**src/rtl/uart_core.sv**
```systemverilog
// Full-duplex 8N1 UART core: free-running oversample tick generator, oversampling receiver
// and transmitter, each with its own soft reset and enable.
module uart_core #(
    parameter int unsigned clk_freq   = 100_000_000,
    parameter int unsigned baud_rate  = 9600,
    parameter int unsigned oversample = 16,
    parameter int unsigned data_bits  = 8
) (
    input  logic                 clk,
    input  logic                 rst,
    input  logic [15:0]          div_in,
    input  logic                 rx_en,
    input  logic                 rx_rst,
    input  logic                 tx_en,
    input  logic                 tx_rst,
    input  logic                 rx,
    input  logic                 tx_start,
    input  logic [data_bits-1:0] tx_data,
    output logic                 s_tick,
    output logic                 tx,
    output logic [data_bits-1:0] rx_data,
    output logic                 rx_done,
    output logic                 rx_error,
    output logic                 rx_busy,
    output logic                 tx_busy,
    output logic                 tx_done
);
    localparam int unsigned DEFAULT_DIV = clk_freq / (baud_rate * oversample);
    localparam int TICK_W = $clog2(oversample);
    localparam int BIT_W  = $clog2(data_bits + 1);
    localparam logic [TICK_W-1:0] TICK_LAST = TICK_W'(oversample - 1);
    localparam logic [TICK_W-1:0] TICK_HALF = TICK_W'(oversample / 2 - 1);
    localparam logic [BIT_W-1:0]  BIT_LAST  = BIT_W'(data_bits - 1);

    typedef enum logic [2:0] {RX_IDLE, RX_START, RX_DATA, RX_STOP, RX_WAIT} rx_state_t;
    typedef enum logic [1:0] {TX_IDLE, TX_START, TX_DATA, TX_STOP} tx_state_t;

    // Baud generator: comparing with >= lets a smaller divisor wrap the counter at once.
    logic [15:0] div;
    logic [15:0] baud_cnt;

    assign div    = (div_in != 16'd0) ? div_in : 16'(DEFAULT_DIV);
    assign s_tick = !rst && (baud_cnt >= div - 16'd1);

    always_ff @(posedge clk) begin
        if (rst || s_tick) begin
            baud_cnt <= '0;
        end else begin
            baud_cnt <= baud_cnt + 16'd1;
        end
    end

    rx_state_t             rx_state, rx_state_n;
    logic                  rx_meta, rx_sync;
    logic [TICK_W-1:0]     rx_ticks, rx_ticks_n;
    logic [BIT_W-1:0]      rx_bits, rx_bits_n;
    logic [data_bits-1:0]  rx_shift, rx_shift_n, rx_data_n;
    logic                  rx_done_n, rx_error_n;

    always_ff @(posedge clk) begin
        if (rst || rx_rst) begin
            rx_meta  <= 1'b1;
            rx_sync  <= 1'b1;
            rx_state <= RX_IDLE;
            rx_ticks <= '0;
            rx_bits  <= '0;
            rx_shift <= '0;
            rx_data  <= '0;
            rx_done  <= 1'b0;
            rx_error <= 1'b0;
        end else begin
            rx_meta  <= rx;
            rx_sync  <= rx_meta;
            rx_state <= rx_state_n;
            rx_ticks <= rx_ticks_n;
            rx_bits  <= rx_bits_n;
            rx_shift <= rx_shift_n;
            rx_data  <= rx_data_n;
            rx_done  <= rx_done_n;
            rx_error <= rx_error_n;
        end
    end

    // RX_WAIT parks the receiver after a framing error until the line returns high.
    always_comb begin
        rx_state_n = rx_state;
        rx_ticks_n = rx_ticks;
        rx_bits_n  = rx_bits;
        rx_shift_n = rx_shift;
        rx_data_n  = rx_data;
        rx_done_n  = 1'b0;
        rx_error_n = 1'b0;
        case (rx_state)
            RX_IDLE: begin
                if (rx_en && !rx_sync) begin
                    rx_state_n = RX_START;
                    rx_ticks_n = '0;
                end
            end
            RX_START: begin
                if (s_tick) begin
                    if (rx_ticks == TICK_HALF) begin
                        rx_ticks_n = '0;
                        rx_bits_n  = '0;
                        rx_state_n = rx_sync ? RX_IDLE : RX_DATA;
                    end else begin
                        rx_ticks_n = rx_ticks + TICK_W'(1);
                    end
                end
            end
            RX_DATA: begin
                if (s_tick) begin
                    if (rx_ticks == TICK_LAST) begin
                        rx_ticks_n = '0;
                        rx_shift_n = data_bits'({rx_sync, rx_shift} >> 1);
                        rx_bits_n  = rx_bits + BIT_W'(1);
                        if (rx_bits == BIT_LAST) begin
                            rx_state_n = RX_STOP;
                        end
                    end else begin
                        rx_ticks_n = rx_ticks + TICK_W'(1);
                    end
                end
            end
            RX_STOP: begin
                if (s_tick) begin
                    if (rx_ticks == TICK_LAST) begin
                        rx_ticks_n = '0;
                        if (rx_sync) begin
                            rx_data_n  = rx_shift;
                            rx_done_n  = 1'b1;
                            rx_state_n = RX_IDLE;
                        end else begin
                            rx_error_n = 1'b1;
                            rx_state_n = RX_WAIT;
                        end
                    end else begin
                        rx_ticks_n = rx_ticks + TICK_W'(1);
                    end
                end
            end
            RX_WAIT: begin
                if (rx_sync) begin
                    rx_state_n = RX_IDLE;
                end
            end
            default: rx_state_n = RX_IDLE;
        endcase
    end

    assign rx_busy = (rx_state != RX_IDLE);

    tx_state_t             tx_state, tx_state_n;
    logic [TICK_W-1:0]     tx_ticks, tx_ticks_n;
    logic [BIT_W-1:0]      tx_bits, tx_bits_n;
    logic [data_bits-1:0]  tx_shift, tx_shift_n;
    logic                  tx_n, tx_done_n;

    always_ff @(posedge clk) begin
        if (rst || tx_rst) begin
            tx_state <= TX_IDLE;
            tx_ticks <= '0;
            tx_bits  <= '0;
            tx_shift <= '0;
            tx       <= 1'b1;
            tx_done  <= 1'b0;
        end else begin
            tx_state <= tx_state_n;
            tx_ticks <= tx_ticks_n;
            tx_bits  <= tx_bits_n;
            tx_shift <= tx_shift_n;
            tx       <= tx_n;
            tx_done  <= tx_done_n;
        end
    end

    // The line level is derived from the next state so tx comes straight from a flop.
    always_comb begin
        tx_state_n = tx_state;
        tx_ticks_n = tx_ticks;
        tx_bits_n  = tx_bits;
        tx_shift_n = tx_shift;
        tx_done_n  = 1'b0;
        tx_n       = 1'b1;
        case (tx_state)
            TX_IDLE: begin
                if (tx_start && tx_en) begin
                    tx_shift_n = tx_data;
                    tx_ticks_n = '0;
                    tx_state_n = TX_START;
                end
            end
            TX_START: begin
                if (s_tick) begin
                    if (tx_ticks == TICK_LAST) begin
                        tx_ticks_n = '0;
                        tx_bits_n  = '0;
                        tx_state_n = TX_DATA;
                    end else begin
                        tx_ticks_n = tx_ticks + TICK_W'(1);
                    end
                end
            end
            TX_DATA: begin
                if (s_tick) begin
                    if (tx_ticks == TICK_LAST) begin
                        tx_ticks_n = '0;
                        tx_shift_n = tx_shift >> 1;
                        tx_bits_n  = tx_bits + BIT_W'(1);
                        if (tx_bits == BIT_LAST) begin
                            tx_state_n = TX_STOP;
                        end
                    end else begin
                        tx_ticks_n = tx_ticks + TICK_W'(1);
                    end
                end
            end
            TX_STOP: begin
                if (s_tick) begin
                    if (tx_ticks == TICK_LAST) begin
                        tx_ticks_n = '0;
                        tx_done_n  = 1'b1;
                        tx_state_n = TX_IDLE;
                    end else begin
                        tx_ticks_n = tx_ticks + TICK_W'(1);
                    end
                end
            end
            default: tx_state_n = TX_IDLE;
        endcase
        case (tx_state_n)
            TX_START: tx_n = 1'b0;
            TX_DATA:  tx_n = tx_shift_n[0];
            default:  tx_n = 1'b1;
        endcase
    end

    assign tx_busy = (tx_state != TX_IDLE);

endmodule

```
**config.mk**
```make
export PLATFORM = asap7
export DESIGN_NAME = uart_core
export DESIGN_NICKNAME = d
export VERILOG_FILES = /design/src/rtl/uart_core.sv
export SDC_FILE = /design/constraint.sdc
export NUM_CORES = 1
export LEC_CHECK = 0
export BUFFER_PORTS_ARGS = -buffer_cell BUFx4_ASAP7_75t_R
export CORE_MARGIN = 1
export CORE_UTILIZATION = 45
export CORNER = BC
export DETAILED_ROUTE_END_ITERATION = 10
export HOLD_SLACK_MARGIN = 5.0
export PLACE_DENSITY = 0.72
export SETUP_SLACK_MARGIN = 2.0
export SYNTH_ARGS = -nofsm -noshare
export SYNTH_HDL_FRONTEND = slang
export SYNTH_SLANG_ARGS = --single-unit
```
**constraint.sdc**
```tcl
# times in ps, capacitances in fF
create_clock -name clk -period 330 [get_ports clk]
set_clock_uncertainty 15 [all_clocks]
set_input_delay 16.5 -clock clk [delete_from_list [all_inputs] [get_ports clk]]
set_output_delay 16.5 -clock clk [all_outputs]
set_load 3 [all_outputs]
```
**asap7_excerpts/config.mk**
```make
# Some lines of asap7/config.mk
# A value set with ?= is a default, which the design's own settings replace.
export DONT_USE_CELLS          = *x1p*_ASAP7* *xp*_ASAP7*
export DONT_USE_CELLS          += SDF* ICG*
export IO_PLACER_H             ?= M4
export IO_PLACER_V             ?= M5
export PLACE_DENSITY ?= 0.60
export MIN_ROUTING_LAYER       ?= M2
export MIN_CLK_ROUTING_LAYER   ?= M4
export MAX_ROUTING_LAYER       ?= M7
```
**asap7_excerpts/tech.lef**
```lef
# Some lines of asap7/lef/asap7_tech_1x_201209.lef
LAYER M2
  TYPE ROUTING ;
  DIRECTION HORIZONTAL ;
  WIDTH 0.018 ;
  PITCH 0.045 0.036 ;
END M2
LAYER M3
  TYPE ROUTING ;
  DIRECTION VERTICAL ;
  PITCH 0.036 ;
  WIDTH 0.018 ;
END M3
LAYER M4
  TYPE ROUTING ;
  DIRECTION HORIZONTAL ;
  PITCH 0.048 ;
  WIDTH 0.024 ;
END M4
LAYER M5
  TYPE ROUTING ;
  DIRECTION VERTICAL ;
  PITCH 0.048 ;
  WIDTH 0.024 ;
END M5
LAYER M6
  TYPE ROUTING ;
  DIRECTION HORIZONTAL ;
  PITCH 0.064 ;
  WIDTH 0.032 ;
END M6
LAYER M7
  TYPE ROUTING ;
  DIRECTION VERTICAL ;
  PITCH 0.064 ;
  WIDTH 0.032 ;
  TYPE ROUTING ;
  DIRECTION VERTICAL ;
END M7
# Some lines of asap7/lef/asap7sc7p5t_28_R_1x_220121a.lef
SITE asap7sc7p5t
  CLASS CORE ;
  SIZE 0.054 BY 0.270 ;
END asap7sc7p5t
```
**asap7_excerpts/setRC.tcl**
```tcl
# Some lines of asap7/setRC.tcl
# Resistance in kohm and capacitance in fF, per um of wire. Final timing uses extracted values instead.
set_layer_rc -layer M2 -resistance 4.62311E-02 -capacitance 1.84542E-01
set_layer_rc -layer M3 -resistance 3.63251E-02 -capacitance 1.53955E-01
set_layer_rc -layer M4 -resistance 2.03083E-02 -capacitance 1.89434E-01
set_layer_rc -layer M5 -resistance 1.93005E-02 -capacitance 1.71593E-01
set_layer_rc -layer M6 -resistance 1.18619E-02 -capacitance 1.76146E-01
set_layer_rc -layer M7 -resistance 1.25311E-02 -capacitance 1.47030E-01
set_wire_rc -signal -resistance 3.23151E-02 -capacitance 1.73323E-01
set_wire_rc -clock -resistance 5.13971E-02 -capacitance 1.44549E-01
```
**asap7_excerpts/cells.lib**
```liberty
/* Excerpt of the cell library that the flow read, with its values unchanged. Cells: for some kinds
   of gate, the type with the most total area after synthesis (run 1). It also covers part of the
   worst setup path after layout (run 1). Delay tables are given for some arcs of that path, cut to
   the rows and columns near its slews and loads. Of an arc's conditions, only those that set its
   delay on the path are kept. The other tables are samples, cut to their first index points. All
   files have the units and conditions of the first. Everything else is left out. */
/* asap7/lib/NLDM/asap7sc7p5t_AO_RVT_FF_nldm_211120.lib.gz */
library (asap7sc7p5t_AO_RVT_FF_nldm_211120) {
  delay_model : table_lookup;
  capacitive_load_unit (1,ff);
  leakage_power_unit : "1pW";
  time_unit : "1ps";
  voltage_unit : "1V";
  input_threshold_pct_fall : 50;
  input_threshold_pct_rise : 50;
  nom_temperature : 0;
  nom_voltage : 0.77;
  output_threshold_pct_fall : 50;
  output_threshold_pct_rise : 50;
  slew_lower_threshold_pct_fall : 10;
  slew_lower_threshold_pct_rise : 10;
  slew_upper_threshold_pct_fall : 90;
  slew_upper_threshold_pct_rise : 90;
  operating_conditions (PVT_0P77V_0C) {
    process : 1;
    temperature : 0;
    voltage : 0.77;
  }
  lu_table_template (delay_template_7x7_x1) {
    variable_1 : input_net_transition;
    variable_2 : total_output_net_capacitance;
  }
  cell (AO221x2_ASAP7_75t_R) {
    area : 0.16038;
    pin (Y) {
      direction : output;
      function : "(A1 * A2) + (B1 * B2) + (C)";
      max_capacitance : 92.16;
      timing () {
        related_pin : "A2";
        timing_sense : positive_unate;
        timing_type : combinational;
        when : "(A1 * B1 * !B2 * !C)";
        cell_fall (delay_template_7x7_x1) {
          index_1 ("5, 10");
          index_2 ("2.88, 5.76");
          values ( \
            "28.6255, 33.368", \
            "29.6767, 34.418" \
          );
        }
      }
    }
    pin (A1) {
      direction : input;
      capacitance : 0.523944;
    }
    pin (A2) {
      direction : input;
      capacitance : 0.489429;
    }
    pin (B1) {
      direction : input;
      capacitance : 0.570629;
    }
    pin (B2) {
      direction : input;
      capacitance : 0.537131;
    }
    pin (C) {
      direction : input;
      capacitance : 0.533998;
    }
  }
}
/* asap7/lib/NLDM/asap7sc7p5t_INVBUF_RVT_FF_nldm_220122.lib.gz */
library (asap7sc7p5t_INVBUF_RVT_FF_nldm_211120) {
  lu_table_template (delay_template_7x7_x1) {
    variable_1 : input_net_transition;
    variable_2 : total_output_net_capacitance;
  }
  cell (BUFx6f_ASAP7_75t_R) {
    area : 0.1458;
    pin (Y) {
      direction : output;
      function : "A";
      max_capacitance : 184.32;
      timing () {
        related_pin : "A";
        timing_sense : positive_unate;
        timing_type : combinational;
        cell_rise (delay_template_7x7_x1) {
          index_1 ("10, 20");
          index_2 ("2.88, 5.76");
          values ( \
            "12.7552, 14.4453", \
            "15.2904, 17.0001" \
          );
        }
      }
    }
    pin (A) {
      direction : input;
      capacitance : 1.33316;
    }
  }
  cell (INVx1_ASAP7_75t_R) {
    area : 0.04374;
    pin (Y) {
      direction : output;
      function : "!A";
      max_capacitance : 46.08;
      timing () {
        related_pin : "A";
        timing_sense : negative_unate;
        timing_type : combinational;
        cell_fall (delay_template_7x7_x1) {
          index_1 ("5, 10, 20, 40");
          index_2 ("0.72, 1.44, 2.88, 5.76");
          values ( \
            "4.69356, 6.37879, 9.72935, 16.3992", \
            "5.91043, 7.93671, 11.3697, 17.9746", \
            "7.4414, 10.1602, 14.3589, 21.2492", \
            "9.35102, 13.0167, 18.6943, 27.2499" \
          );
        }
      }
    }
    pin (A) {
      direction : input;
      capacitance : 0.683716;
    }
  }
}
/* asap7/lib/NLDM/asap7sc7p5t_OA_RVT_FF_nldm_211120.lib.gz */
library (asap7sc7p5t_OA_RVT_FF_nldm_211120) {
  lu_table_template (delay_template_7x7_x1) {
    variable_1 : input_net_transition;
    variable_2 : total_output_net_capacitance;
  }
  cell (OA21x2_ASAP7_75t_R) {
    area : 0.10206;
    leakage_power () {
      value : 118.393;
    }
    pin (Y) {
      direction : output;
      function : "(A1 * B) + (A2 * B)";
      max_capacitance : 92.16;
    }
    pin (A1) {
      direction : input;
      capacitance : 0.618357;
    }
    pin (A2) {
      direction : input;
      capacitance : 0.64849;
    }
    pin (B) {
      direction : input;
      capacitance : 0.636321;
    }
  }
  cell (OA221x2_ASAP7_75t_R) {
    area : 0.23328;
    pin (Y) {
      direction : output;
      function : "(A1 * B1 * C) + (A1 * B2 * C) + (A2 * B1 * C) + (A2 * B2 * C)";
      max_capacitance : 92.16;
      timing () {
        related_pin : "A1";
        timing_sense : positive_unate;
        timing_type : combinational;
        when : "(!A2 * B1 * B2 * C)";
        cell_fall (delay_template_7x7_x1) {
          index_1 ("5, 10, 20");
          index_2 ("1.44, 2.88, 5.76");
          values ( \
            "26.4125, 29.2286, 33.7396", \
            "27.4398, 30.2446, 34.7595", \
            "29.664, 32.4743, 36.9942" \
          );
        }
      }
    }
    pin (A1) {
      direction : input;
      capacitance : 0.961795;
    }
    pin (A2) {
      direction : input;
      capacitance : 1.02501;
    }
    pin (B1) {
      direction : input;
      capacitance : 0.942725;
    }
    pin (B2) {
      direction : input;
      capacitance : 1.00898;
    }
    pin (C) {
      direction : input;
      capacitance : 0.985599;
    }
  }
}
/* asap7/lib/NLDM/asap7sc7p5t_SIMPLE_RVT_FF_nldm_211120.lib.gz */
library (asap7sc7p5t_SIMPLE_RVT_FF_nldm_250407) {
  lu_table_template (delay_template_7x7) {
    variable_1 : input_net_transition;
    variable_2 : total_output_net_capacitance;
  }
  cell (AND3x1_ASAP7_75t_R) {
    area : 0.08748;
    cell_leakage_power : 64.4823;
    leakage_power () {
      value : 64.4823;
    }
    pin (Y) {
      direction : output;
      function : "(A * B * C)";
      max_capacitance : 46.08;
    }
    pin (A) {
      direction : input;
      capacitance : 0.653322;
    }
    pin (B) {
      direction : input;
      capacitance : 0.612447;
    }
    pin (C) {
      direction : input;
      capacitance : 0.645417;
    }
  }
  cell (NAND2x1_ASAP7_75t_R) {
    area : 0.08748;
    cell_leakage_power : 73.0228;
    leakage_power () {
      value : 73.0228;
    }
    pin (Y) {
      direction : output;
      function : "(!A) + (!B)";
      max_capacitance : 46.08;
    }
    pin (A) {
      direction : input;
      capacitance : 1.07898;
    }
    pin (B) {
      direction : input;
      capacitance : 1.08055;
    }
  }
  cell (NAND2x2_ASAP7_75t_R) {
    area : 0.1458;
    pin (Y) {
      direction : output;
      function : "(!A) + (!B)";
      max_capacitance : 92.16;
      timing () {
        related_pin : "A";
        timing_sense : negative_unate;
        timing_type : combinational;
        cell_rise (delay_template_7x7) {
          index_1 ("10, 20");
          index_2 ("1.44, 2.88, 5.76");
          values ( \
            "9.34862, 11.3785, 15.3199", \
            "12.2252, 14.6549, 18.7669" \
          );
        }
      }
    }
    pin (A) {
      direction : input;
      capacitance : 2.09909;
    }
    pin (B) {
      direction : input;
      capacitance : 2.22176;
    }
  }
}
/* asap7/lib/NLDM/asap7sc7p5t_SEQ_RVT_FF_nldm_220123.lib */
library (asap7sc7p5t_SEQ_RVT_FF_nldm_220123) {
  lu_table_template (delay_template_7x7) {
    variable_1 : input_net_transition;
    variable_2 : total_output_net_capacitance;
  }
  power_lut_template (passive_power_template_7x1) {
    variable_1 : input_transition_time;
  }
  cell (DFFHQNx1_ASAP7_75t_R) {
    area : 0.2916;
    leakage_power () {
      value : 150.698;
    }
    pin (QN) {
      direction : output;
      function : "IQN";
      max_capacitance : 46.08;
      timing () {
        related_pin : "CLK";
        timing_sense : non_unate;
        timing_type : rising_edge;
        cell_rise (delay_template_7x7) {
          index_1 ("5, 10, 20, 40");
          index_2 ("1.44, 2.88, 5.76, 11.52");
          values ( \
            "37.0862, 42.5329, 51.6495, 67.6078", \
            "38.6193, 44.0722, 53.2093, 69.1807", \
            "41.225, 46.6707, 55.7888, 71.7458", \
            "44.9369, 50.3807, 59.4977, 75.4545" \
          );
        }
      }
    }
    pin (CLK) {
      direction : input;
      capacitance : 0.52201;
      internal_power () {
        when : "(!D * !QN)";
        fall_power (passive_power_template_7x1) {
          index_1 ("5, 10, 20");
          values ( \
            "0.729938, 0.724046, 0.718802" \
          );
        }
      }
    }
    pin (D) {
      direction : input;
      capacitance : 0.62135;
    }
    ff (IQN,IQNN) {
      clocked_on : "CLK";
      next_state : "!D";
    }
  }
}
```
=== Use of the excerpt's cells after synthesis (run 1) ===
{| class="wikitable"
|+ Cells by type
! library cell !! count !! total area (µm²)
|-
| DFFHQNx1 || 67 || 19.537
|-
| NAND2x1 || 47 || 4.112
|-
| OA21x2 || 35 || 3.572
|-
| AND3x1 || 37 || 3.237
|-
| INVx1 || 74 || 3.237
|-
| BUFx6f || 5 || 0.729
|-
| OA221x2 || 1 || 0.233
|-
| AO221x2 || 1 || 0.160
|-
| NAND2x2 || 1 || 0.146
|-
| types not in the excerpt (36) || 262 || 28.635
|-
| total || 530 || 63.598
|}

=== Cell delays on the worst setup path of the routed design (run 1) ===
With extracted wires. A load is pins plus wire; the timer also models wire resistance, so a delay can differ from the table's value at that load.

* Path kind: flip-flop to output port
* Launch clock arrival: 45.5 ps

{| class="wikitable"
|+ Arcs
! library cell !! arc !! edge in and out !! wire delay to the input (ps) !! input slew (ps) !! fanout !! output load (fF) !! arc delay (ps) !! output arrival (ps)
|-
| DFFHQNx1 || CLK to QN || rise to rise || 0.0 || 15.5 || 3 || 3.30 || 46.6 || 92.1
|-
| INVx1 || A to Y || rise to fall || 0.6 || 28.8 || 1 || 0.51 || 7.3 || 100.0
|-
| OA211x2 || C to Y || fall to fall || 0.0 || 8.7 || 2 || 1.19 || 27.7 || 127.8
|-
| AO32x1 || B2 to Y || fall to fall || 0.1 || 10.4 || 2 || 1.95 || 26.4 || 154.4
|-
| OA221x2 || A1 to Y || fall to fall || 0.1 || 14.8 || 2 || 2.34 || 30.2 || 184.7
|-
| OA31x2 || A3 to Y || fall to fall || 0.3 || 12.5 || 2 || 1.46 || 18.5 || 203.5
|-
| AO221x2 || A2 to Y || fall to fall || 0.1 || 9.7 || 2 || 2.99 || 29.7 || 233.3
|-
| NAND2x2 || A to Y || fall to rise || 0.2 || 14.5 || 2 || 2.29 || 11.9 || 245.3
|-
| BUFx6f || A to Y || rise to rise || 0.2 || 13.6 || 5 || 4.60 || 14.5 || 260.0
|-
| INVx1 || A to Y || rise to fall || 0.4 || 8.5 || 2 || 1.58 || 7.7 || 268.1
|-
| BUFx4 || A to Y || fall to fall || 0.2 || 10.2 || 1 || 3.12 || 20.6 || 288.9
|}

* Arrival: 289.2 ps
* Data required time: 298.5 ps
* Slack: 9.3 ps

==> results by group, run 1 <==
Timing
  – Final worst setup slack: 9.30 ps
  – Final period util: between 90 and 100%
  – # setup viols final: 0
  – RSZ-0062 raised after global routing: false
  – Least-Margin Pin Slew: 114 ps
  – Final Hold Vio Count: 0
  – Slew Limit Fails: 0
  – Post-route setup TNS: 0 ps
  – Fmax: around 3.1 GHz
  – Normalized max-slew margin: about 64%
  – Tmin final: approximately 320 ps
  – Hold Slack: about 9.6 ps

Synth
  – Mapped Avg Cell Area: around 0.12 µm²
  – Top FF cell, synth: DFFHQNx1
  – Sequential area share after synthesis: approximately 31%
  – Mapped cell area: 63.6 µm²
  – Netlist cell types: 45
  – Most frequent cell after synthesis: INVx1
  – Mapped Cells: between 500 and 600
  – Yosys top cell area share: between 30% and 40%
  – Top cells by area, synth: DFFHQNx1, NAND2x1, OA21x2
  – Top cell type by total area after synthesis: DFFHQNx1
  – Syn nets: about 560
  – Warnings, synthesis: 1
  – Async SR Flop Fraction: 0%
  – Commonest cells post-synth: INVx1, DFFHQNx1, NAND2x1
  – Number of synthesized register bits: 67

Clock network
  – # resized after CTS: 0
  – CTS sink cnt: 67
  – Total CTS buffers: 9
  – Skew-Pair Late Insertion Delay: roughly 47 ps
  – Clock Root Buffer: BUFx4
  – CTS tree: done
  – CTS H-Tree Depth: 3
  – Clk slew on worst S/H paths: 17 ps
  – Clk buf depth: 2

Min path
  – Hold path depth: 5
  – Worst hold path class: in -> reg

Critical path
  – Critical path's most frequent cell: INVx1
  – Cells along the critical path: INVx1, OA211x2, AO32x1, OA221x2, OA31x2, AO221x2, NAND2x2, BUFx6f, INVx1, BUFx4
  – Critical path data required time: between 200 and 300 ps
  – Crit path buffers/inverters: 4
  – Reg2Reg Depth: 13
  – Cell depth of the worst setup path: 10
  – Worst EP arrival: ~290 ps
  – Slowest CP cell: DFFHQNx1
  – Max stage delay on crit path: ~47 ps
  – CP Launch Type: flip-flop
  – CP Class: reg -> out
  – Critical path's top delay family: compound AO/OA/AOI/OAI gates
  – CP max FO: 5
  – Crit end category: primary output

GRT
  – GR Util All Layers: under 10%
  – Largest net degree at the start of global routing: 28
  – GR Overflow Total: 0
  – First-pass GRT wire length: 2000 µm
  – Vias in the first global route: 4,743

Die
  – Core Area: 137 µm²
  – DIE HEIGHT: roughly 14 µm
  – Rows: 43
  – Die area: approximately 190 µm²
  – Initial Utilization: between 40% and 50%
  – Width of the die: ~14 µm
  – I/O pins: 47

Finish
  – Nets@finish: a little under 700
  – Area Growth Syn to Fin: 24.3%
  – Footprint of the multi-input gates: about 38 µm²
  – Final cell count without fillers: 746
  – Sequential cell area: 19.5 µm²
  – FILL cells: 717
  – Post-Route Utilization: a little under three fifths
  – Fraction of layout cells with a size suffix above 1: 42.9%
  – Antenna Cells: 0

Detailed routing
  – Iteration-0 DRC Markers: around 160
  – Drt pass-1 iters: 4
  – DRC viols: 0
  – Remaining antenna violation count: 0
  – Total wire length: between 1000 and 1500 µm
  – Average routed wire per standard cell: 1.56 µm
  – Vias per Instance: about 6.7
  – Vias: between 4,000 and 5,000
  – M4 Routed Length: roughly 69 µm
  – M3 wire length: between 600 and 700 µm
  – M2 WL: between 400 and 500 µm

Status
  – Status: finished, final reports clean

Power
  – PwrDens: a little over 9000 nW/µm²
  – VDD IR max: 0.00446 V
  – Leak: between 50 and 60 nW

Placement
  – Final GP Congestion: 0.537
  – DP Cell Count: 697
  – Port Buffers: 46
  – Dpl hpwl: between 800 and 900 µm
  – Pre-CTS setup slack: -22.5 ps

Run
  – Max-cap viol count: 0
placed cells by master (no fill, tap or decap), drive strengths merged, types with 2 or more instances in the layout:
cell,count
OAI21,9
OA21,35
AOI211,6
OR5,4
AND2,18
AOI21,9
NAND3,2
BUF,158
AND4,5
INV,74
AO31,2
AO21,24
OR4,12
XNOR2,3
OR3,35
OA33,4
NOR3,7
NAND2,48
OR2,20
AO32,6
DFFHQN,67
OA211,24
AO221,3
AND3,37
AO211,4
NOR2,25
AOI221,2
XOR2,4
AO22,7
repair_timing:
item / in CTS / in global routing
endpoints found under the setup margin: 0 / 1
setup buffers: 0 / 3
endpoints found under the hold margin: 30 / 0
hold buffers: 30 / 0
power by group:
group	total (mW)	leakage [nW]	switching (mW)	internal (mW)
clock network	0.326	2.37	0.112	0.214
logic	0.0866	42.2	0.0382	0.0483
registers	0.310	10.9	0.00194	0.308
total	0.723	55.5	0.152	0.570
final cells by class:
class	instances	share of cell area [%]
Tap cell	86	3.17
Timing Repair Buffer	142	16.4
Sequential cell	67	24.7
Inverter	74	4.09
Clock buffer	16	3.34
Multi-Input combinational cell	361	48.3
state kept, by name, summed over array words and instances (netlist names), 2 cells and up:
signal and cells:
tx_shift 8, tx_bits 4, rx_data 8, tx_ticks 4, tx_state 2, rx_ticks 4
baud_cnt 16, rx_shift 8, rx_state 3, rx_bits 4
per-layer routing:
layer,vias up,share of wire [%],track usage [%]
M2,2657,39,16.3
M3,203,52,16.3
M1,2092,-,-
M7,-,0,0
M4,36,5.9,1.62
M6,0,0,0
M5,0,3.0,2.70
through the flow:
stage	power, mW	instance area, µm²
floorplan	0.371	63.8
global placement	0.400	74.0
detailed placement	0.401	74.0
CTS	0.725	78.8
global route	0.737	79.1
finish	0.723	79.1
worst paths after layout:
| check | start | slack [ps] | end |
|---|---|---|---|
| worst max-delay path | baud_cnt[8]$_SDFF_PP0_ | 9 | s_tick |
| worst min-delay path | rx_rst | 10 | rx_ticks[0]$_SDFFE_PP0P_ |
| worst max register to register | baud_cnt[5]$_SDFF_PP0_ | 18 | rx_data[0]$_SDFFE_PP0P_ |
| worst min register to register | rx_meta$_SDFF_PP1_ | 14 | rx_sync$_SDFF_PP1_ |
logic make-up (layout without fill, tap and decap cells):
kind of cell / count (synthesis) / after routing / share of synthesized area [%]
AO/OA/AOI/OAI: 139 / 139 / 26.5
buffers and inverters: 102 / 232 / 9.22
AND/OR/NAND/NOR: 214 / 214 / 31.6
flip-flops: 67 / 67 / 30.7
XOR/XNOR: 7 / 7 / 1.77
adder cells (fa/ha/maj): 1 / 1 / 0.206
worst reg2reg max path, stage by stage (launching register included):
cell,delay [ps]
DFFHQNx1,43
XOR2x2,29
INVx1,7
OR3x1,21
AO21x1,17
AOI221x1,17
AO211x2,25
AO221x2,25
NAND2x2,8
BUFx3,16
OR4x1,29
BUFx6f,19
NAND2x1,14
OA211x2,20
(Power assumes the default switching activity.)
==> run 2, diff against run 1 <==
Settings changed: CORE_UTILIZATION 45 to 40, PLACE_DENSITY 0.72 to 0.66.
==> run 2 against run 1 <==
Against the previous run: core utilization down 7.0 points; sequential share of layout area is essentially flat; worst setup slack got worse by 2.1 ps; critical path type is now in -> out; critical endpoint unchanged; largest power group is now sequential cells.
==> results by group, run 2 (synthesis results as in run 1) <==
Status
  – Status: finished, final reports clean

Critical path
  – CP max FO: 7
  – Critical path's top delay family: compound AO/OA/AOI/OAI gates
  – CP Launch Type: input port
  – Crit end category: primary output
  – Cell depth of the worst setup path: 12
  – Worst EP arrival: roughly 290 ps
  – Critical path data required time: 299 ps
  – R2R Path Start: baud_cnt[8]$_SDFF_PP0_
  – Slowest CP cell: OR4x2
  – Critical R2R Capture: rx_data[4]$_SDFFE_PP0P_
  – FF-to-FF setup slack: 15 ps
  – Reg2Reg Depth: 14
  – Max stage delay on crit path: around 40 ps
  – Critical path's most frequent cell: BUFx4
  – CP Class: in -> out
  – Cells along the critical path: BUFx4, OR4x2, OR3x2, OA211x2, AO32x1, OA221x2, OA31x2, AO221x2, NAND2x2, BUFx6f, INVx1, BUFx4
  – Crit path buffers/inverters: 4

Timing
  – Post-route setup TNS: 0 ps
  – Tmin final: around 320 ps
  – Normalized max-slew margin: a little under two thirds
  – Final period util: 97.8%
  – RSZ-0062 raised after global routing: false
  – Least-Margin Pin Slew: 117 ps
  – Final Hold Vio Count: 0
  – Slew Limit Fails: 0
  – Fmax: approximately 3.1 GHz
  – # setup viols final: 0

Power
  – Total power: between 600 and 700 µW
  – PwrDens: 8600 nW/µm²
  – VDD IR max: 0.00215 V
  – Leak: around 55 nW

GRT
  – First-pass GRT wire length: about 2000 µm
  – GR Util All Layers: 6.95%
  – Vias in the first global route: about 4,700
  – Largest net degree at the start of global routing: 28
  – GR Overflow Total: 0

Clock network
  – Skew-Pair Late Insertion Delay: 47 ps
  – Clk slew on worst S/H paths: 16 ps
  – Total CTS buffers: 9
  – CTS tree: done
  – Clk buf depth: 2
  – CTS sink cnt: 67
  – Clock Root Buffer: BUFx4
  – CTS H-Tree Depth: 3

Die
  – Width of the die: 14.6 µm
  – Core Area: 156 µm²
  – Rows: 46
  – I/O pins: between 40 and 50
  – Die area: about 210 µm²
  – Initial Utilization: between 40% and 50%
  – DIE HEIGHT: about 15 µm

Detailed routing
  – Vias: about 5,000
  – Vias per Instance: about 6.5
  – Total wire length: around 1200 µm
  – Remaining antenna violation count: 0
  – Drt pass-1 iters: 3
  – Average routed wire per standard cell: about 1.6 µm
  – DRC viols: 0
  – Iteration-0 DRC Markers: about 110

Finish
  – Most common cell after layout, fill and taps aside: INVx1
  – Footprint of the multi-input gates: approximately 38 µm²
  – FILL cells: between 800 and 900
  – Post-Route Utilization: around half
  – Antenna Cells: 0
  – Nets@finish: around 700
  – Area Growth Syn to Fin: 24.2%
  – Largest Register: baud_cnt
  – Commonest cells after routing, fill and taps aside: INVx1, DFFHQNx1, BUFx3
  – Max FFs per register: 16
  – Design Area, Final: slightly below 80 µm²
  – Fraction of layout cells with a size suffix above 1: 43.1%
  – Sequential cell area: just under 20 µm²

Placement
  – Port Buffers: between 40 and 50
  – DP Area: 73.6 µm²
  – Final GP Congestion: ~0.53
  – Dpl hpwl: just over 900 µm

Min path
  – Worst hold path class: in -> reg
  – Hold path depth: 5
  – Hold Crit Start: tx_data[1]
  – WHS Endpoint: tx_shift[1]$_SDFFE_PP0P_

Run
  – Max-cap viol count: 0
run 2: changes by cell type in the layout (fill, tap and decap cells not counted), sizes merged:
cell	previous run	this run
INV	74	75
run 2: how the worst max path moves through the flow:
| stage | start | endpoint | slack (ps) |
|---|---|---|---|
| after global placement | div_in[7] | rx_state[0]$_SDFFE_PP0P_ | -19 |
| after floorplan | div_in[7] | rx_data[6]$_SDFFE_PP0P_ | -7 |
| after CTS | div_in[7] | s_tick | 2 |
| after global routing | baud_cnt[8]$_SDFF_PP0_ | s_tick | 2 |
| final | div_in[1] | s_tick | 7 |
| after detailed placement | div_in[7] | rx_state[0]$_SDFFE_PP0P_ | -23 |
run 2: through the flow:
stage,setup WS (ps),cells,hold WS [ps]
after floorplan,-7.10,530,6.50
final,7.22,753,10.7
after CTS,2.34,745,8.96
after global placement,-19.1,696,15.6
after detailed placement,-22.9,696,15.8
after global routing,2.03,753,8.76
run 2: tightest hold or removal path, stage by stage:
cell	delay [ps]
BUFx2	10
BUFx4	17
BUFx2	12
AO22x1	13
OA21x2	16
run 2: cell type report:
| type | instances | share of cell area (%) |
|---|---|---|
| Multi-Input combinational cell | 361 | 48.4 |
| Sequential cell | 67 | 24.7 |
| Timing Repair Buffer | 143 | 16.6 |
| Inverter | 74 | 4.10 |
| Tap cell | 92 | 3.40 |
| Clock buffer | 15 | 2.75 |
| Clock inverter | 1 | 0.0923 |
run 2: what timing repair did:
action | CTS | global route
hold endpoints to repair | 30 | 0
pin swaps | 1 | 6
hold buffers | 30 | 0
cloned | 0 | 0
gates resized for setup | 0 | 1
setup endpoints to repair | 1 | 1
setup buffers | 3 | 8
run 2: where the power goes:
part | internal [mW] | leakage, nW | total, mW | switching [mW]
clock network | 0.169 | 1.91 | 0.282 | 0.114
logic | 0.0486 | 42.5 | 0.0869 | 0.0383
registers | 0.308 | 10.9 | 0.310 | 0.00188
total | 0.526 | 55.4 | 0.680 | 0.154
run 2: routing by layer:
layer  vias up  wire length (µm)  GRT usage (%)
M1        2094                 -              -
M5           0                22           1.66
M4          26                73           2.21
M6           0                 0              0
M3         156               601           14.3
M7           -                 0              0
M2        2604               494           15.5
==> run 3, diff against run 2 <==
==> constraint.sdc (replaced) <==
# times in ps, capacitances in fF
create_clock -name clk -period 330 [get_ports clk]
set_clock_uncertainty 15 [all_clocks]
set_input_delay 66 -clock clk [delete_from_list [all_inputs] [get_ports clk]]
set_output_delay 66 -clock clk [all_outputs]
set_load 3 [all_outputs]
==> run 3 against run 2 <==
Against the previous run: the run now ends with negative setup slack unresolved; sequential power about the same; hold slack better by 6.0 ps; count of clock-buffer cells in the layout down 2; power down 10%; global-route usage up 0.12 points; combinational power down 2.6%; first-iteration DRC count up 23%; clock power down 23%; largest cell class unchanged; largest power group unchanged.
==> results by group, run 3 (synthesis results as in run 1) <==
Timing
  – RSZ-0062 raised after global routing: true
  – Normalized max-slew margin: a little under two thirds
  – Least-Margin Pin Slew: approximately 120 ps
  – Tmin final: around 380 ps
  – Final period util: 115%
  – Fmax: 2.63 GHz
  – Final worst setup slack: -49.9 ps
  – Final Hold Vio Count: 0
  – Slew Limit Fails: 0
  – # setup viols final: about 40

Critical path
  – Cells along the critical path: BUFx6f, OR4x2, OR3x2, OA211x2, AO32x1, OA221x2, OA31x2, AO221x2, NAND2x2, INVx2, BUFx6f
  – Critical path's top delay family: compound AO/OA/AOI/OAI gates
  – CP max FO: 3
  – CP Launch Type: input port
  – Critical path data required time: approximately 250 ps
  – Critical path's most frequent cell: BUFx6f
  – Max stage delay on crit path: between 30 and 40 ps
  – Crit path buffers/inverters: 3
  – Worst EP arrival: ~300 ps
  – Slowest CP cell: OR4x2
  – Crit end category: primary output
  – CP Class: in -> out

Power
  – NetSw: approximately 150 µW
  – Sw frac: 24.0%
  – Int Pwr: roughly 460 µW
  – Leak: roughly 57 nW
  – Reg power frac: 50.8%
  – VDD IR max: around 0.0021 V
  – Clock network power share: a little over a third
  – Comb pwr share: roughly 14%
  – PwrDens: slightly below 8000 nW/µm²

Finish
  – Max FFs per register: 16
  – Footprint of the multi-input gates: 39.0 µm²
  – Post-Route Utilization: about half
  – Fraction of layout cells with a size suffix above 1: a little over two fifths
  – Area Growth Syn to Fin: 24.2%
  – Antenna Cells: 0
  – Commonest cells after routing, fill and taps aside: INVx1, DFFHQNx1, BUFx3
  – Nets@finish: roughly 670
  – Most common cell after layout, fill and taps aside: INVx1
  – Design Area, Final: 79.0 µm²
  – FILL cells: 808
  – Largest Register: baud_cnt
  – Final cell count without fillers: approximately 740
  – Sequential cell area: about 20 µm²

Detailed routing
  – Remaining antenna violation count: 0
  – DRC viols: 0
  – Vias per Instance: 6.59
  – Total wire length: roughly 1200 µm
  – Vias: between 4,000 and 5,000
  – Average routed wire per standard cell: ~1.6 µm
  – Drt pass-1 iters: 5
  – Iteration-0 DRC Markers: ~130

Placement
  – Port Buffers: 46
  – Dpl hpwl: between 900 and 1000 µm
  – Pre-CTS setup slack: -74.8 ps
  – DP Area: 75.2 µm²
  – DP Cell Count: between 700 and 800
  – Final GP Congestion: 0.536

Run
  – Max-cap viol count: 0

Clock network
  – Total CTS buffers: 9
  – CTS tree: done
  – Clk slew on worst S/H paths: roughly 15 ps
  – Skew-Pair Late Insertion Delay: 46 ps
  – CTS H-Tree Depth: 3
  – Clock Root Buffer: BUFx4
  – CTS sink cnt: 67
  – Clk buf depth: 2

Die
  – DIE HEIGHT: between 10 and 15 µm
  – Width of the die: 14.6 µm
  – Initial Utilization: approximately two fifths
  – Core Area: around 160 µm²
  – Die area: ~210 µm²
  – I/O pins: 47
  – Rows: 46

GRT
  – Vias in the first global route: about 4,800
  – GR Overflow Total: 0
  – GR Util All Layers: around 7.1%
  – Largest net degree at the start of global routing: 28
  – First-pass GRT wire length: 2030 µm

Min path
  – Worst hold path class: reg -> reg

Status
  – Failing checks: negative setup slack
  – Status: finished, violations left
-- run 3: cell count changes in the layout (fill, tap and decap cells not counted), sizes merged --
| cell | before | now |
|---|---|---|
| BUF | 158 | 140 |
| NOR2 | 25 | 26 |
-- run 3: repair_timing --
action / 4_1_cts / 5_1_grt
gates resized for setup: 34 / 13
endpoints found under the setup margin: 42 / 45
hold buffers: 0 / 0
pin swaps: 29 / 16
setup buffers: 7 / 3
hold endpoints to repair: 0 / 0
cloned: 3 / 0
-- run 3: layout make-up --
type / instances / share of cell area, %
multi-input combinational: 362 / 49.3
clock inverter: 1 / 0.0923
timing repair buffer: 127 / 16.4
clock buffer: 13 / 1.90
sequential: 67 / 24.7
tap: 92 / 3.40
inverter: 74 / 4.12
-- run 3: final timing paths --
| path | depth (start not counted) | startpoint | to | slack [ps] |
|---|---|---|---|---|
| setup / recovery | 11 | div_in[1] | s_tick | -50 |
| hold / removal | 1 | rx_meta$_SDFF_PP1_ | rx_sync$_SDFF_PP1_ | 17 |
| setup reg to reg | 14 | baud_cnt[8]$_SDFF_PP0_ | rx_shift[7]$_SDFFE_PP0P_ | 2 |
| hold reg to reg | 1 | rx_meta$_SDFF_PP1_ | rx_sync$_SDFF_PP1_ | 17 |
-- run 3: power groups by stage --
stage	registers (mW)	logic, mW	clock network [mW]
after global routing	0.310	0.0883	0.226
after floorplan	0.322	0.0493	0
after global placement	0.321	0.0817	0
after detailed placement	0.321	0.0826	0
after CTS	0.310	0.0842	0.218
final	0.310	0.0846	0.216
-- run 3: stage by stage --
| step | power, mW | setup TNS, ps | hold WS, ps |
|---|---|---|---|
| after floorplan | 0.371 | -2005 | 15.4 |
| after global placement | 0.403 | -3433 | 15.4 |
| after detailed placement | 0.404 | -3601 | 16.6 |
| after CTS | 0.613 | -699 | 16.8 |
| after global routing | 0.625 | -1060 | 17.8 |
| final | 0.611 | -833 | 16.7 |
-- run 3: per-layer routing --
metal / track usage (%) / wire length [µm]
M2: 15.3 / 485
M3: 15.2 / 613
M4: 1.46 / 72
M5: 2.12 / 30
M6: 0 / 0
M7: 0 / 0
